--- src/rtl/adder_serial_ctrl.sv ---
// Serial WIDTH-bit add/subtract sequencer.
// Feeds one nibble per clock, LSB first, through a shared 4-bit
// ripple-carry adder slice. The inter-nibble carry lives in a register.
// Operands come in on a valid/ready request port, and the result goes out
// on a valid/ready response port.
//
// state | meaning
// ------+---------------------------------------------------------------
// IDLE  | waiting for a request; start_ready=1
// RUN   | stepping the slice one nibble per cycle; Sum fills from the top
// DONE  | result held stable with done_valid=1 until done_ready

// 4-bit ripple-carry adder slice; the shared bus adder this block drives.
module adder_slice4 (
  input  logic [3:0] a,
  input  logic [3:0] b,
  input  logic       ci,
  output logic [3:0] s,
  output logic       co
);

  logic [4:0] c;

  // Bit-by-bit ripple of the carry through the four full adders.
  always_comb begin
    s    = '0;
    c    = '0;
    c[0] = ci;
    for (int i = 0; i < 4; i++) begin
      s[i]   = a[i] ^ b[i] ^ c[i];
      c[i+1] = (a[i] & b[i]) | (a[i] & c[i]) | (b[i] & c[i]);
    end
    co = c[4];
  end

endmodule

module adder_serial_ctrl #(
  parameter int WIDTH = 16
) (
  input  logic             clk,
  input  logic             rst_n,
  input  logic             start_valid,
  output logic             start_ready,
  input  logic [WIDTH-1:0] A,
  input  logic [WIDTH-1:0] B,
  input  logic             Cin,
  input  logic             Sub,
  output logic [WIDTH-1:0] Sum,
  output logic             Cout,
  output logic             V,
  output logic             done_valid,
  input  logic             done_ready,
  output logic             busy
);

  localparam int NIB = WIDTH / 4;
  localparam int CW  = (NIB > 1) ? $clog2(NIB) : 1;

  generate
    if ((WIDTH % 4) != 0 || WIDTH < 8) begin : g_bad_width
      $error("adder_serial_ctrl: WIDTH must be a multiple of 4 and >= 8");
    end
  endgenerate

  typedef enum logic [1:0] {
    S_IDLE = 2'd0,
    S_RUN  = 2'd1,
    S_DONE = 2'd2
  } state_t;

  state_t           state_q, state_d;
  logic [CW-1:0]    cnt_q, cnt_d;
  logic             carry_q, carry_d;
  logic [WIDTH-1:0] opa_q, opa_d;
  logic [WIDTH-1:0] opb_q, opb_d;
  logic [WIDTH-1:0] sum_q, sum_d;
  logic             cout_q, cout_d;
  logic             v_q, v_d;

  logic [3:0]       slice_s;
  logic             slice_co;
  logic             last_step;

  // The slice always works on the current low nibble of the operand shifters.
  adder_slice4 u_slice (
    .a  (opa_q[3:0]),
    .b  (opb_q[3:0]),
    .ci (carry_q),
    .s  (slice_s),
    .co (slice_co)
  );

  assign last_step = (cnt_q == CW'(NIB - 1));

  // Next-state and datapath update for the sequencer.
  always_comb begin
    state_d = state_q;
    cnt_d   = cnt_q;
    carry_d = carry_q;
    opa_d   = opa_q;
    opb_d   = opb_q;
    sum_d   = sum_q;
    cout_d  = cout_q;
    v_d     = v_q;

    case (state_q)
      S_IDLE: begin
        if (start_valid) begin
          opa_d   = A;
          // Subtract is add of the one's complement with a forced carry-in.
          opb_d   = Sub ? ~B : B;
          carry_d = Sub ? 1'b1 : Cin;
          cnt_d   = '0;
          state_d = S_RUN;
        end
      end

      S_RUN: begin
        sum_d   = {slice_s, sum_q[WIDTH-1:4]};
        opa_d   = opa_q >> 4;
        opb_d   = opb_q >> 4;
        carry_d = slice_co;
        cnt_d   = cnt_q + CW'(1);
        if (last_step) begin
          // The final nibble carries the sign bits; overflow is judged there.
          cout_d  = slice_co;
          v_d     = (opa_q[3] == opb_q[3]) && (slice_s[3] != opa_q[3]);
          cnt_d   = '0;
          state_d = S_DONE;
        end
      end

      S_DONE: begin
        if (done_ready) begin
          state_d = S_IDLE;
        end
      end

      default: begin
        state_d = S_IDLE;
      end
    endcase
  end

  // State and datapath registers; reset abandons any in-flight operation.
  always_ff @(posedge clk or negedge rst_n) begin
    if (!rst_n) begin
      state_q <= S_IDLE;
      cnt_q   <= '0;
      carry_q <= 1'b0;
      opa_q   <= '0;
      opb_q   <= '0;
      sum_q   <= '0;
      cout_q  <= 1'b0;
      v_q     <= 1'b0;
    end else begin
      state_q <= state_d;
      cnt_q   <= cnt_d;
      carry_q <= carry_d;
      opa_q   <= opa_d;
      opb_q   <= opb_d;
      sum_q   <= sum_d;
      cout_q  <= cout_d;
      v_q     <= v_d;
    end
  end

  assign start_ready = (state_q == S_IDLE);
  assign busy        = (state_q != S_IDLE);
  assign done_valid  = (state_q == S_DONE);
  assign Sum         = sum_q;
  assign Cout        = cout_q;
  assign V           = v_q;

endmodule

--- config.mk ---
export PLATFORM = asap7
export DESIGN_NAME = adder_serial_ctrl
export DESIGN_NICKNAME = d
export VERILOG_FILES = /design/src/rtl/adder_serial_ctrl.sv
export SDC_FILE = /design/constraint.sdc
export NUM_CORES = 1
export LEC_CHECK = 0
export ABC_AREA = 1
export CELL_PAD_IN_SITES_DETAIL_PLACEMENT = 1
export CELL_PAD_IN_SITES_GLOBAL_PLACEMENT = 1
export CORE_MARGIN = 1.5
export CORE_UTILIZATION = 51
export CORNER = WC
export CTS_CLUSTER_DIAMETER = 20
export DETAILED_ROUTE_END_ITERATION = 8
export DONT_BUFFER_PORTS = 1
export PLACE_DENSITY_LB_ADDON = 0.1
export RECOVER_POWER = 25
export SETUP_SLACK_MARGIN = 2.0
export SYNTH_ARGS = -nofsm -noshare
export SYNTH_HDL_FRONTEND = slang
export SYNTH_SLANG_ARGS = --single-unit
--- constraint.sdc ---
# times in ps, capacitances in fF
create_clock -name clk -period 670 [get_ports clk]
set_input_delay 100.5 -clock clk [delete_from_list [all_inputs] [get_ports clk]]
set_output_delay 100.5 -clock clk [all_outputs]
set_load 2 [all_outputs]
==> results.cfg <==
[logic_synthesis]
synth_top_area_share_pct = 44.4
yosysWarningCount = 1
ys_top_cells_by_area = DFFASRHQNx1 (44%), OAI21x1 (9.2%), NAND2x1 (7.8%), NOR2x1 (6.2%), XOR2x2 (5.5%)
yosys.cell_count.top_type = DFFASRHQNx1
synth_area_per_cell_um2 = 0.143
synth_comb_area_leader = simple AND/OR/NAND/NOR gates
synth-xor-area-share_pct = 5.47
synth_seq_cells = 55
synth_compound_area_share_pct = 18.5
ys.flop_type = DFFASRHQNx1
synthAdderAreaFrac_pct = 1.74
yosys.area.top_type = DFFASRHQNx1
synth-simple-area-share_pct = 20.3
seq_area_frac_synth_pct = 44.4
netlist_instances = 328
synthDistinctLibCells = 25
synthTopCellsByCount = DFFASRHQNx1 (55), NAND2x1 (42), INVx1 (41)
synthArstFlopShare_pct = 100
netlist_area_um2 = 46.9

[die]
dieArea_um2 = 159
die_h_um = 12.6
die_x_um = 12.6
initial_core_util_pct = 52.0
ioPinCount = 59
core-area_um2 = 90.3
rows = 35

[placement]
portBuffers = 0
place_area_um2 = 49.4
gp_congestion = 0.538
dp_hpwl_um = 600

[worst_setup_path]
cp-end-kind = flip-flop
cp.required_ps = 731
crit_type = reg2reg
crit_buf_inv = 4
cp_max_fo = 2
critPathLaunchType = flip-flop
critPathTopFamily = adder cells
worst-r2r-cell-count = 10
crit_chain = INVx1, FAx1, INVx1, FAx1, INVx1, FAx1, INVx1, FAx1, NOR2x1, AO21x1
slowest_stage = FAx1
worstPathArrival_ps = 594
worst-path-stages = 10
reg2reg_slack_ps = 137
slowest_delay_ps = 107

[sta]
setup_viol_count_final = 0
finalMaxSlewViolations = 56
rsz0062_at_grt = no
relSlewSlack_pct = -15.8
min_period_ps = 533
period_share_pct = 79.6
tns_ps = 0
clock_skew_ps = 10.8
fmaxAchievable_mhz = 1880
worst_pin_slew_ps = 371
hold_viol_final = 0

[power]
power_density_mw_per_mm2 = 9060
leakage_nw = 405
p_comb_share_pct = 56.9
ir_worst_vdd_mv = 2.18
power.share.sequential_pct = 33.6
pwr-share-clk_pct = 9.5
p_sw_uw = 207
power.internal_uw = 252
total_power_uw = 460
p_sw_share_pct = 45.0

[route]
routed.top_layer = M5
num_vias = 2739
drc = 0
wl_per_cell_um = 1.83
wl_m3_um = 400
wl_m2_um = 312
wirelength_um = 821
route.antenna.remaining_nets = 0
drt_iter0_drc = 54
vias_per_cell = 6.10
dr_wl_m4_um = 59
detail_route.first_pass.iterations = 3

[clock_tree]
cts_buffer_depth = 2
htreeDepth = 2
cts_root_buf = BUFx2
cts_tree = built
clock-sinks = 55
cts_hold_buf = 2
clk_pin_slew_worst_paths_ps = 75
clock_latency_ps = 88
postCtsSetupBuffers = 0
cts_buffers = 5

[hold_path]
hp-class = in2reg
hold_depth = 2

[grt]
grt_pass1_wl_um = 1360
grt_max_degree = 56
first_global_vias = 2780
grtUsageTotal_pct = 6.48
globalRouteOverflowTotal = 0

[layout]
antenna_cells = 0
nFillCells = 622
final_area_um2 = 50.8
drive_above_1_share_pct = 14.0
num-nets-final = 420
area_growth_pct = 8.14

[status]
violations = max-slew violations
outcome = finished, violations left

[run]
cap_viol_max_count = 0
path summary, 6_finish.rpt:
path	endpoint	start
setup reg to reg	Sum[15]	opa_q[0]
hold / removal	state_q[0]	start_valid
setup / recovery	Sum[15]	opa_q[0]
hold reg to reg	opa_q[12]	opa_q[12]
min in group asynchronous	opa_q[5]	rst_n
max in group asynchronous	opa_q[13]	rst_n
power groups by stage:
stage               combinational, mW  sequential, mW  clock, mW
floorplan                       0.260           0.152          0
global placement                0.258           0.156          0
detailed placement              0.263           0.157          0
CTS                             0.265           0.154     0.0450
global route                    0.279           0.157     0.0466
finish                          0.262           0.154     0.0438
kinds of logic after synthesis:
logic type               after synthesis
AND/OR/NAND/NOR                      106
AO/OA/AOI/OAI                         81
buffers and inverters                 65
flip-flops                            55
XOR/XNOR                              16
adder cells (fa/ha/maj)                4
other                                  1
state kept, by name (all words and copies together) (netlist names):
signal,cells
carry_q,1
Cout,1
cnt_q,2
V,1
opb_q,16
state_q,2
opa_q,16
Sum,16
worst reg2reg max path: cells and delay by family, from the launching register on:
kind,cells,stage delay (ps)
adder cells (fa/ha/maj),4,231
AND/OR/NAND/NOR,1,25
flip-flops,1,96
buffers and inverters,4,126
AO/OA/AOI/OAI,1,29
per-stage QoR:
stage,hold WS [ps],util [%],setup slack [ps],cells
after floorplan,72.3,-,185,382
after global placement,74.8,54.7,169,436
after detailed placement,74.7,54.7,150,436
after CTS,0.248,56.1,133,446
after global routing,1.01,56.2,113,449
final,9.11,56.2,137,449
routing by layer:
metal / vias to the layer above / GRT usage [%]
M4: 40 / 2.78
M2: 1533 / 13.4
M1: 1053 / -
M6: 0 / 0
M3: 113 / 13.1
M5: 0 / 2.55
M7: - / 0
final cells by class:
cell class	count	area [um2]	share of cell area (%)
Inverter	45	2.10	4.14
Tie cell	55	2.41	4.74
Tap cell	70	2.04	4.02
Timing Repair Buffer	9	0.787	1.55
Clock buffer	8	0.977	1.92
Multi-Input combinational cell	207	21.6	42.5
Sequential cell	55	20.8	41.1
cell usage in the layout, fill, tap and decap left out, drive strengths merged:
cell       synthesis  layout
AND2               2       2
AND3              13      13
AO21              28      28
AO22               1       1
AOI21             13      13
BUF               20      17
DFFASRHQN         55      55
FA                 4       4
INV               45      45
NAND2             42      42
NOR2              34      34
NOR3               3       3
OA21               1       1
OAI21             37      37
OAI22              1       1
OR2               12      12
TIEHI              1      55
XOR2              16      16
(Power assumes the default switching activity.)
